**src/rtl/gth_tx_bringup_ctrl.sv**
```systemverilog
// gth_tx_bringup_ctrl: GTH TMDS TX bring-up supervisor FSM; define GTH_BRINGUP_SYNC_EN to add 2-flop status synchronizers
module gth_tx_bringup_ctrl #(
  parameter int RESET_HOLD_CYCLES = 64,
  parameter int TIMEOUT_CYCLES    = 65536,
  parameter int SETTLE_CYCLES     = 256,
  parameter int MAX_RETRY         = 3
) (
  input  logic       clk,
  input  logic       resetn,
  input  logic       enable,
  input  logic [2:0] gtpowergood,
  input  logic [2:0] txpmaresetdone,
  input  logic [2:0] txprgdivresetdone,
  input  logic       gtwiz_reset_tx_done,
  input  logic       locked,
  output logic       gtwiz_reset_all,
  output logic       out_en,
  output logic       fault,
  output logic [2:0] state,
  output logic [3:0] retry_cnt,
  output logic [7:0] link_drop_cnt
);
  localparam int MAX_A = RESET_HOLD_CYCLES > TIMEOUT_CYCLES ? RESET_HOLD_CYCLES : TIMEOUT_CYCLES;
  localparam int MAX_P = MAX_A > SETTLE_CYCLES ? MAX_A : SETTLE_CYCLES;
  localparam int TW = $clog2(MAX_P) + 1;
  localparam logic [2:0] IDLE      = 3'd0;
  localparam logic [2:0] WAIT_PG   = 3'd1;
  localparam logic [2:0] RESET     = 3'd2;
  localparam logic [2:0] WAIT_TX   = 3'd3;
  localparam logic [2:0] WAIT_LOCK = 3'd4;
  localparam logic [2:0] SETTLE    = 3'd5;
  localparam logic [2:0] RUN       = 3'd6;
  localparam logic [2:0] FAULT     = 3'd7;
  logic [10:0] st_raw, st_s;
  logic pg, txok, lk, good;
  logic [TW-1:0] timer;
  logic [2:0] nxt, fail_st;
  logic tmo, hold_done, settle_done, give_up, spend, counting;
  assign st_raw = {gtpowergood, txpmaresetdone, txprgdivresetdone, gtwiz_reset_tx_done, locked};
`ifdef GTH_BRINGUP_SYNC_EN
  logic [10:0] st_m;
  // two-flop synchronizer on every status bit
  always_ff @(posedge clk or negedge resetn)
    if (!resetn) {st_s, st_m} <= '0;
    else {st_s, st_m} <= {st_m, st_raw};
`else
  assign st_s = st_raw;
`endif
  assign pg          = &st_s[10:8];
  assign txok        = st_s[1] & (&st_s[7:5]) & (&st_s[4:2]);
  assign lk          = st_s[0];
  assign good        = pg & txok & lk;
  assign tmo         = timer == TW'(TIMEOUT_CYCLES - 1);
  assign hold_done   = timer == TW'(RESET_HOLD_CYCLES - 1);
  assign settle_done = timer == TW'(SETTLE_CYCLES - 1);
  assign give_up     = retry_cnt == 4'(MAX_RETRY);
  assign fail_st     = give_up ? FAULT : RESET;
  assign counting    = (state >= WAIT_PG) && (state <= SETTLE);
  assign spend       = enable & ((tmo & ((state == WAIT_PG & !pg) | (state == WAIT_TX & !txok) |
                       (state == WAIT_LOCK & txok & !lk))) | (state == SETTLE & !good));
  // next state: enable drop first, then exit condition, then timeout
  always_comb begin
    nxt = state;
    case (state)
      IDLE:      nxt = WAIT_PG;
      WAIT_PG:   nxt = pg ? RESET : tmo ? fail_st : WAIT_PG;
      RESET:     nxt = hold_done ? WAIT_TX : RESET;
      WAIT_TX:   nxt = txok ? WAIT_LOCK : tmo ? fail_st : WAIT_TX;
      WAIT_LOCK: nxt = !txok ? RESET : lk ? SETTLE : tmo ? fail_st : WAIT_LOCK;
      SETTLE:    nxt = !good ? fail_st : settle_done ? RUN : SETTLE;
      RUN:       nxt = good ? RUN : RESET;
      default:   nxt = FAULT;
    endcase
    if (!enable) nxt = IDLE;
  end
  // state register, per-state dwell timer, retry and link-drop counters
  always_ff @(posedge clk or negedge resetn)
    if (!resetn) begin
      state         <= IDLE;
      timer         <= '0;
      retry_cnt     <= '0;
      link_drop_cnt <= '0;
    end else begin
      state         <= nxt;
      timer         <= (nxt != state) ? '0 : timer + TW'(counting);
      retry_cnt     <= (nxt == IDLE || (nxt == RUN && state != RUN)) ? 4'd0 :
                       (spend && !give_up) ? retry_cnt + 4'd1 : retry_cnt;
      link_drop_cnt <= link_drop_cnt + 8'(state == RUN && nxt == RESET && link_drop_cnt != 8'hff);
    end
  assign gtwiz_reset_all = state == IDLE || state == WAIT_PG || state == RESET || state == FAULT;
  assign out_en          = state == RUN;
  assign fault           = state == FAULT;
endmodule

```
**config.mk**
```make
export PLATFORM = asap7
export DESIGN_NAME = gth_tx_bringup_ctrl
export DESIGN_NICKNAME = d
export VERILOG_FILES = /design/src/rtl/gth_tx_bringup_ctrl.sv
export SDC_FILE = /design/constraint.sdc
export NUM_CORES = 1
export LEC_CHECK = 0
export BUFFER_PORTS_ARGS = -buffer_cell BUFx2_ASAP7_75t_R
export CORE_UTILIZATION = 46
export CORNER = TC
export CTS_CLUSTER_DIAMETER = 5
export DETAILED_ROUTE_END_ITERATION = 16
export PLACE_DENSITY = 0.67
export SLEW_MARGIN = 20
export SYNTH_ARGS = -nofsm -noshare
export SYNTH_HDL_FRONTEND = slang
export SYNTH_SLANG_ARGS = --single-unit
```
**constraint.sdc**
```tcl
# times in ps, capacitances in fF
create_clock -name clk -period 463 [get_ports clk]
set_clock_uncertainty 5 [all_clocks]
set_input_delay 46.3 -clock clk [delete_from_list [all_inputs] [get_ports clk]]
set_output_delay 46.3 -clock clk [all_outputs]
set_load 2 [all_outputs]
```
; ---- Word level (Yosys, flattened, before mapping)
; Cells that the tools add are included.
[op_classes]
n_addsub = 3
magnitude_cmp = 2
eq_ne = 16
muxes = 17
bitwise_logic = 14
reduce_logical = 20
[op_table]
columns = cell, n
row1 = $mux 3, 11
row2 = $pmux 3 s7, 1
row3 = $add 17x1->17, 1
row4 = $eq 17x16->1 const B, 1
row5 = $eq 17x6->1 const B, 1
row6 = $eq 17x8->1 const B, 1
row7 = $mux 17, 1
row8 = $eq 3x3->1 const B, 5
row9 = $and 1x1->1, 11
row10 = $eq 3x2->1 const B, 3
row11 = $reduce_and 3->1, 3
row12 = $add 8x1->8, 1
row13 = $mux 4, 2
row14 = $ne 8x8->1 const B, 1
row15 = $logic_not 3->1, 2
row16 = $logic_and 1x1->1, 5
row17 = $logic_not 1->1, 5
row18 = $add 4x1->4 const B, 1
row19 = $eq 4x2->1 const B, 1
row20 = $logic_or 1x1->1, 4
row21 = $eq 3x1->1 const B, 1
row22 = $ge 3x1->1 const B, 1
row23 = $le 3x3->1 const B, 1
row24 = $ne 3x3->1, 1
row25 = other kinds (5), 7
[totals]
ff_bits = 32
out_inout_bits = 18
wordCells = 76

; ---- Longest topological paths before layout
; Gate-level depths: netlist of the first run.
[depth]
word_depth = 13
ltp_mapped = 10

; ---- Worst setup path before layout of the first run
; Ideal clock, no wire load.
[synth_timing]
path_kind = reg2reg
from = reg state[0]
to = reg timer[15]
setup_ps = 20.5
arrival_time_ps = 355.0
required_time_ps = 437.5
path_slack_ps = 82.5
path_stages_with_launch = 9
path_buffers = 1
period_less_slack_ps = 380.5
cell_sequence = DFFASRHQNx1 BUFx6f AND3x1 OR3x1 OR3x2 OR3x2 OR3x1 XOR2x2 AND3x1
[synth_between]
elab_chain_len = 5
[synth_rtl]
columns = element, line_no
row1 = "start, declared", 19  ; output logic [2:0] state,
row2 = "start signal, assigned", 84  ; state <= nxt;
row3 = "parallel branches: the longest is 4 deep, another holds $add 17x1->17", --
row4 = $mux 17 (*), 85  ; timer <= (nxt != state) ? '0 : timer + TW'(counting);
row5 = "end signal, assigned", 85
row6 = "end, declared", 36  ; logic [TW-1:0] timer;
; Every way passes the cells marked *.
; A chain may end at the register's enable or synchronous reset.

; ---- Worst setup path after layout of the first run
[layout_timing]
from = reg state[1]
to = reg timer[15]
; The elaborated chain is that of the path after synthesis.

==> flow_summary.json, run 1 <==
{
  "status": "finished clean",
  "core_um2": 67.8,
  "crit_family": "simple AND/OR/NAND/NOR gates",
  "cellPowerDensity_nw_per_um2": 3550,
  "holdWs_ps": 7.27,
  "critPathArrivalTime_ps": 443,
  "clock_latency_ps": 52,
  "cts_setup_buffers": 0,
  "cp-start-kind": "register",
  "synthTopCellsByCount": "DFFASRHQNx1 (32), AND3x1 (18), AND4x1 (15), INVx1 (15), OR3x1 (12)",
  "m4_length_um": 51,
  "grt_pass1_vias": 2129,
  "synth_area_leaders": "DFFASRHQNx1 (37%), AND3x1 (4.8%), AND4x1 (4.7%)",
  "grt_max_degree": 33,
  "cts_tree": "built",
  "tightest_slew_ps": 144,
  "drv_slew": 0,
  "yosysUniqueCellTypes": 41,
  "die_w_um": 10.4,
  "async_flop_share_pct": 100,
  "dp_cells": 338,
  "crit_type": "register to register",
  "gr-usage-all-layers_pct": 6.82,
  "numPortBuffers": 31,
  "route.detailed.drc": 0,
  "crit_path_top_delay_cell": "DFFASRHQNx1",
  "synth_top_area_share_pct": 37.1,
  "p_leak_nw": 27.7,
  "r2r-start": "state[1]",
  "relSlewSlack_pct": 54.9,
  "drive_above_1_share_pct": 32.9,
  "ant_nets": 0,
  "final_nets": 299,
  "hold_buffers": 0,
  "reg2reg_depth": 7,
  "numCtsBuffers": 5,
  "grt_pass1_wl_um": 973,
  "cts-root-buf": "BUFx2",
  "routedWlPerCell_um": 1.73,
  "instances_no_fill": 346,
  "cp_cell_sequence": "NOR2x1, OR3x1, OR3x2, OR3x2, OR3x1, XOR2x2, AND3x1",
  "synth_top_area_cell": "DFFASRHQNx1",
  "yosysMostFrequentCell": "DFFASRHQNx1",
  "finalCritPeriodShare_pct": 89.0,
  "viasPerCell": 6.82,
  "h-tree-depth": 2,
  "dieHeight_um": 10.4,
  "place_hpwl_um": 454,
  "hold_viol": 0,
  "drtIter0Drc": 57,
  "top_level_ports": 32,
  "synth-seq-cells": 32,
  "clockBufferDepth": 2,
  "cts_sinks": 32,
  "initial_core_util_pct": 48.2,
  "crit_required_ps": 494,
  "ys.flop_type": "DFFASRHQNx1",
  "reg2reg_slack_ps": 51,
  "drtPass1Iterations": 4,
  "rr_endpoint": "timer[15]",
  "critical_path.max_fanout": 11,
  "tns_ps": 0,
  "vdd_drop_max_uv": 1100,
  "netlist_area_um2": 32.7,
  "syn_avg_cell_area_um2": 0.145,
  "wl_m3_um": 274,
  "fmax_mhz": 2430,
  "hp-class": "primary input to asynchronous set/reset pin",
  "rsz0062_at_grt": "false",
  "cts_resized": 0,
  "drv_cap": 0,
  "rows": 30,
  "vias": 2361,
  "ys_warn_count": 1,
  "die_area_um2": 109,
  "end_kind": "register",
  "area_delta_synth_final_pct": 14.6,
  "netlist_instances": 226,
  "routed_wl_um": 598,
  "n_antenna_cell": 0,
  "place.gp.congestion": 0.554,
  "crit_buf_inv": 0,
  "clkSlewWorstSetupHoldPaths_ps": 35,
  "startpoint": "state[1]",
  "slowest_delay_ps": 100,
  "wirelength_m2_um": 247,
  "grt-ovfl-total": 0,
  "period_needed_ps": 412,
  "final-setup-viol-count": 0,
  "synth_seq_area_share_pct": 37.1
}
-- routing by layer --
layer  up-vias  part of all wire, %  global-route usage, %
M1         903                    -                      -
M2        1287                   41                   16.5
M3         141                   46                   12.6
M4          30                  8.5                   1.81
M5           0                  4.0                   2.54
M6           0                    0                      0
M7           -                    0                      0
-- area by class of cell --
type,instances,area [µm²]
inverter,20,0.977
tap,60,1.75
clock buffer,6,0.437
multi-input combinational,162,18.2
clock inverter,2,0.190
fill,368,30.4
tie,32,1.40
timing repair buffer,32,2.35
sequential,32,12.1
-- placed cells by master (no fill, tap or decap), types with 2 or more instances in the layout --
master,count
OR3x1,12
NAND3x1,3
AND3x1,18
AO22x1,2
OR2x2,9
NAND2x1,9
AO211x2,3
AND4x2,5
BUFx2,37
AND3x2,2
XNOR2x1,3
OA211x2,5
OR4x1,9
TIEHIx1,32
AND5x1,3
OAI21x1,9
DFFASRHQNx1,32
AO32x1,2
INVx2,3
INVx1,15
AOI211x1,3
OR3x2,3
AND2x2,8
XOR2x2,4
NOR3x1,3
OR5x1,4
AND4x1,15
XNOR2x2,8
NOR2x1,11
AO21x1,3
INVx3,2
-- state kept, by name, indices dropped and copies added, names as in the netlist --
name	cells
link_drop_cnt	8
retry_cnt	4
state	3
timer	17
-- worst register-to-register path: cells and delay by family (launching register included) --
family | cells | stage delay, ps
DFF | 1 | 100
and+or+nand+nor | 6 | 256
xor gates and xnor gates | 1 | 35
-- cells by family after synthesis --
logic type	after synthesis	synth area share, %
other	1	0.134
buffers and inverters	31	7.01
and+or+nand+nor	114	34.2
xor gates and xnor gates	15	7.50
AOI/OAI and AO/OA	33	14.0
DFF	32	37.1
-- metrics by stage --
step                area, µm²  setup WS (ps)  total power [mW]  util [%]
floorplan                34.0           82.5            0.0882         -
global placement         36.8           63.4            0.0885      54.3
detailed placement       36.8           58.5            0.0886      54.3
CTS                      37.4           54.2             0.134      55.2
global route             37.4           40.3             0.138      55.2
finish                   37.4           51.1             0.133      55.2
-- how the worst max path moves through the flow --
stage,endpoint,depth (start not counted)
after floorplan,timer[15],8
after global placement,timer[15],7
after detailed placement,timer[15],7
after CTS,timer[15],7
after global routing,timer[15],7
final,timer[15],7
-- power by group --
| group | internal [mW] | leakage, nW | switching, mW | total [mW] |
|---|---|---|---|---|
| Sequential | 0.0508 | 4.74 | 0.00370 | 0.0545 |
| Clock | 0.0155 | 0.639 | 0.0303 | 0.0458 |
| Combinational | 0.0127 | 22.3 | 0.0199 | 0.0326 |
Power figures use the tool's default switching activity.
==> run 2, diff against run 1 <==
Clock period 463 ps to 420 ps, I/O delays scaled along.
==> run 2 against run 1 <==
Net effect: via count is 1.4% higher; first-iteration DRC count down 11%; cell area grew 1.6%; combinational power is 13% higher; flip-flop and latch count stayed put; critical path depth unchanged; routed wire length grew 6.0%; count of clock-buffer cells in the layout is 2 higher; largest cell class unchanged.
==> flow_summary.json, run 2 (same netlist as run 1, synthesis figures left out) <==
{
  "cts_tree": "built",
  "area_delta_synth_final_pct": 16.4,
  "instances_no_fill": 352,
  "relSlewSlack_pct": 55.1,
  "grt_pass1_wl_mm": 1.03,
  "clkSlewWorstSetupHoldPaths_ps": 30,
  "end_kind": "register",
  "ant_nets": 0,
  "largest_reg_flops": 17,
  "cts_sinks": 32,
  "n_antenna_cell": 0,
  "cp_cell_sequence": "AND3x1, OR3x1, OR3x2, OR3x2, OR3x1, XOR2x2, AND3x1",
  "place_ws_ps": 35.2,
  "vdd_drop_max_uv": 1030,
  "grt_max_degree": 33,
  "dp_cells": 344,
  "top_level_ports": 32,
  "place_hpwl_um": 471,
  "drv_cap": 0,
  "viasPerCell": 6.80,
  "routed_wl_um": 634,
  "hp-class": "primary input to asynchronous set/reset pin",
  "drv_slew": 0,
  "initial_core_util_pct": 48.2,
  "setup_ws_ps": 29.3,
  "final-seq-area_um2": 12.1,
  "grt_use_m3_pct": 14.1,
  "grt-ovfl-total": 0,
  "routedWlPerCell_um": 1.80,
  "gr-usage-all-layers_pct": 7.22,
  "drive_above_1_share_pct": 34.2,
  "largest_register": "timer",
  "final_cell_mix": "BUFx2 (38), DFFASRHQNx1 (32), TIEHIx1 (32), AND3x1 (18)",
  "status": "finished clean",
  "numPortBuffers": 31,
  "layout_commonest_cell": "BUFx2",
  "vias": 2395,
  "cts_resized": 0,
  "largest_registers": "timer (17), link_drop_cnt (8), retry_cnt (4)",
  "critPathArrivalTime_ps": 419,
  "clock_latency_ps": 51,
  "cellPowerDensity_nw_per_um2": 3970,
  "drtPass1Iterations": 4,
  "place_area_um2": 37.3,
  "route.detailed.drc": 0,
  "h-tree-depth": 2,
  "gr-usage-m2_pct": 17.2,
  "tns_ps": 0,
  "cts-root-buf": "BUFx2",
  "die_area_um2": 109,
  "tightest_slew_ps": 144,
  "rsz0062_at_grt": "false",
  "finalCritPeriodShare_pct": 93.0,
  "fmax_mhz": 2560,
  "place.gp.congestion": 0.580,
  "numCtsBuffers": 5,
  "critical_path.max_fanout": 7,
  "core_um2": 67.8,
  "grt_pass1_vias": 2197,
  "multi_input_area_um2": 18.2,
  "crit_required_ps": 449,
  "drtIter0Drc": 51,
  "clockBufferDepth": 2,
  "grt.busiest_layer": "M2",
  "crit_path_top_delay_cell": "DFFASRHQNx1",
  "crit_type": "register to register",
  "period_needed_ps": 391,
  "final-setup-viol-count": 0,
  "final_area_um2": 38.0,
  "cts_setup_buffers": 0,
  "slowest_delay_ps": 89,
  "die_w_um": 10.4,
  "grt_use_m4_pct": 1.96,
  "hold_viol": 0,
  "p_leak_nw": 29.0,
  "hold_buffers": 0,
  "cp-start-kind": "register",
  "dieHeight_um": 10.4,
  "rows": 30,
  "fill_cells": 374,
  "final_nets": 305
}
-- run 2: changes by cell type in the layout (fill, tap and decap cells not counted), sizes merged --
cell | previous run | this run
BUF | 38 | 46
INV | 22 | 20
-- run 2: final cells by class --
class | instances | area share, %
clock buffer | 8 | 1.80
inverter | 20 | 2.57
sequential | 32 | 31.9
tie | 32 | 3.68
multi-input combinational | 162 | 47.9
tap | 60 | 4.60
timing repair buffer | 38 | 7.56
-- run 2: metrics by stage --
step	utilization (%)	power, mW	hold WS, ps
5_1_grt	56.1	0.157	6.94
3_5_place_dp	55.1	0.0978	55.5
6_report	56.1	0.151	5.38
2_1_floorplan	-	0.0972	15.8
3_3_place_gp	55.1	0.0979	54.5
4_1_cts	56.1	0.152	7.02
-- run 2: power by group --
part	total, mW	internal (mW)	switching (mW)	leakage, nW
Clock	0.0547	0.0247	0.0300	0.716
Sequential	0.0597	0.0560	0.00368	4.74
Combinational	0.0367	0.0141	0.0225	23.6
-- run 2: final timing paths --
kind	slack [ps]	to	cells past startpoint	startpoint
worst min register to register	55	link_drop_cnt[7]	1	link_drop_cnt[7]
worst max register to register	29	timer[15]	7	state[1]
worst min-delay path	5	link_drop_cnt[3]	1	resetn
worst max-delay path	29	timer[15]	7	state[1]
max in group asynchronous	373	timer[6]	1	resetn
min in group clk	16	retry_cnt[3]	2	enable
-- run 2: worst max-delay path: cells and delay by family (launching register included) --
kind / cells / cell delay (ps)
xor gates and xnor gates: 1 / 36
DFF: 1 / 89
and+or+nand+nor: 6 / 242
-- run 2: per-layer routing --
metal / part of all wire (%) / routed length [µm]
M2: 42 / 264
M7: 0 / 0
M4: 7.7 / 49
M3: 48 / 303
M6: 0 / 0
M5: 2.7 / 17
==> run 3, diff against run 2 <==
Settings changed: ABC_AREA set to 1, CTS_CLUSTER_SIZE set to 14.
==> run 3 against run 2 <==
Net effect: via count is 9.6% lower; synthesized area is 7.7% higher; synthesized cell count up 12%; power rose by 3.4%; hold slack lost 0.35 ps; maximum frequency decreased by 3.2%; clock power is 12% higher; first-iteration DRC count shrank 45%; largest cell class unchanged; largest power group is now clock.
==> flow_summary.json, run 3 <==
{
  "place.gp.congestion": 0.548,
  "routed_wl_um": 550,
  "numCtsBuffers": 5,
  "yosysUniqueCellTypes": 35,
  "synth_area_leaders": "DFFASRHQNx1 (34%), NOR2x1 (9.9%), XOR2x2 (7.7%)",
  "hp-class": "primary input to asynchronous set/reset pin",
  "grt-ovfl-total": 0,
  "final_core_util_pct": 54.6,
  "synthTopCellsByCount": "NOR2x1 (40), DFFASRHQNx1 (32), NAND2x1 (28), INVx1 (27), NOR2x2 (18)",
  "cts-root-buf": "BUFx2",
  "top_level_ports": 32,
  "final_cell_mix": "NOR2x1 (40), BUFx2 (36), DFFASRHQNx1 (32), TIEHIx1 (32), NAND2x1 (28)",
  "vias": 2166,
  "synth_top_area_cell": "DFFASRHQNx1",
  "finalCritPeriodShare_pct": 96.1,
  "grt_pass1_vias": 2091,
  "drv_slew": 0,
  "synth_seq_area_share_pct": 34.5,
  "numPortBuffers": 31,
  "vdd_drop_max_uv": 1730,
  "route.detailed.drc": 0,
  "cp-start-kind": "register",
  "async_flop_share_pct": 100,
  "ys.flop_type": "DFFASRHQNx1",
  "drtIter0Drc": 28,
  "drv_cap": 0,
  "ant_nets": 0,
  "relSlewSlack_pct": 52.3,
  "synth-seq-cells": 32,
  "status": "finished clean",
  "final-setup-viol-count": 0,
  "crit_required_ps": 451,
  "grt.busiest_layer": "M2",
  "die_w_um": 10.7,
  "viasPerCell": 5.63,
  "clockBufferDepth": 2,
  "grt_use_m4_pct": 2.01,
  "routedWlPerCell_um": 1.43,
  "core_um2": 75.1,
  "drtPass1Iterations": 3,
  "cts_setup_buffers": 0,
  "end_kind": "register",
  "cts_tree": "built",
  "synth_top_area_share_pct": 34.5,
  "grt_use_m3_pct": 12.0,
  "tightest_slew_ps": 153,
  "initial_core_util_pct": 46.8,
  "yosysMostFrequentCell": "NOR2x1",
  "crit_type": "register to register",
  "period_needed_ps": 404,
  "largest_registers": "timer (17), link_drop_cnt (8), retry_cnt (4)",
  "h-tree-depth": 2,
  "netlist_area_um2": 35.2,
  "layout_commonest_cell": "NOR2x1",
  "p_leak_nw": 31.4,
  "dieHeight_um": 10.7,
  "syn_avg_cell_area_um2": 0.139,
  "final_nets": 334,
  "cellPowerDensity_nw_per_um2": 3810,
  "n_antenna_cell": 0,
  "clock_latency_ps": 52,
  "hold_viol": 0,
  "rows": 32,
  "largest_reg_flops": 17,
  "holdWs_ps": 5.03,
  "ys_warn_count": 1,
  "fmax_mhz": 2480,
  "gr-usage-all-layers_pct": 6.36,
  "place_hpwl_um": 430,
  "cts_resized": 0,
  "die_area_um2": 115,
  "netlist_instances": 253,
  "rsz0062_at_grt": "false",
  "critPathArrivalTime_ps": 435,
  "hold_buffers": 0,
  "tns_ps": 0,
  "critical_path.max_fanout": 7,
  "grt_pass1_wl_um": 931,
  "area_delta_synth_final_pct": 16.5,
  "gr-usage-m2_pct": 14.7,
  "drive_above_1_share_pct": 34.3,
  "cts_sinks": 32,
  "largest_register": "timer",
  "grt_max_degree": 33,
  "clkSlewWorstSetupHoldPaths_ps": 32
}
run 3: cell count changes after synthesis, moves of 12 or more:
cell | previous run | this run
XOR2x2 | 4 | 17
AND4x1 | 15 | 2
INVx1 | 15 | 27
NAND2x1 | 9 | 28
NOR2x1 | 11 | 40
NOR2x2 | 0 | 18
run 3: layer usage:
| metal | up-vias | wire (µm) |
|---|---|---|
| M7 | - | 0 |
| M6 | 0 | 0 |
| M5 | 0 | 22 |
| M4 | 23 | 39 |
| M3 | 69 | 258 |
| M2 | 1195 | 230 |
| M1 | 879 | - |
run 3: layout make-up:
type	count	area, µm²
clock buffers	7	0.714
clock inverters	1	0.0729
fillers	392	34.1
inverters	35	1.82
multi-input cells	180	20.4
flip-flops and latches	32	12.1
well taps	64	1.87
tie cells	32	1.40
repair buffers	34	2.58
run 3: logic make-up (layout without fill, tap and decap cells):
group	count (synthesis)	after routing	share of synthesized area, %
AND/OR/NAND/NOR	125	125	37.5
flip-flops	32	32	34.5
AO/OA/AOI/OAI	30	30	8.99
buffers and inverters	40	77	7.42
XOR/XNOR	25	25	11.5
other	1	32	0.124
run 3: final timing paths:
kind,slack [ps],cells past startpoint,endpoint,startpoint
worst max-delay path,16,12,link_drop_cnt[5],state[2]
worst min-delay path,5,1,retry_cnt[1],resetn
worst max register to register,16,12,link_drop_cnt[5],state[2]
worst min register to register,65,2,link_drop_cnt[7],link_drop_cnt[7]
max in group asynchronous,369,1,state[2],resetn
min in group clk,11,3,state[1],enable
run 3: worst max-delay path, stage by stage (launching register included):
cell         delay, ps
DFFASRHQNx1        100
NOR2x2              40
AO21x1              32
AOI21x1             16
OAI21x1             14
NOR2x1              14
NAND2x1             12
OAI21x1             21
NOR2x1              26
NAND3x1             39
NOR2x1              27
AND2x2              29
NOR2x2              10
run 3: stage by stage:
stage               setup slack, ps  total power, mW  instance area (µm²)  cells
floorplan                      45.9           0.0933                 36.5    284
global placement               23.5           0.0973                 40.2    377
detailed placement             20.5           0.0972                 40.2    377
CTS                            15.2            0.157                 41.0    385
global route                   2.12            0.162                 41.0    385
finish                         16.4            0.156                 41.0    385
run 3: power by group:
part	switching, mW	internal [mW]	leakage [nW]	total [mW]
Combinational	0.0245	0.0122	25.8	0.0367
Clock	0.0320	0.0289	0.895	0.0610
Sequential	0.00305	0.0554	4.71	0.0585
Total	0.0596	0.0966	31.4	0.156
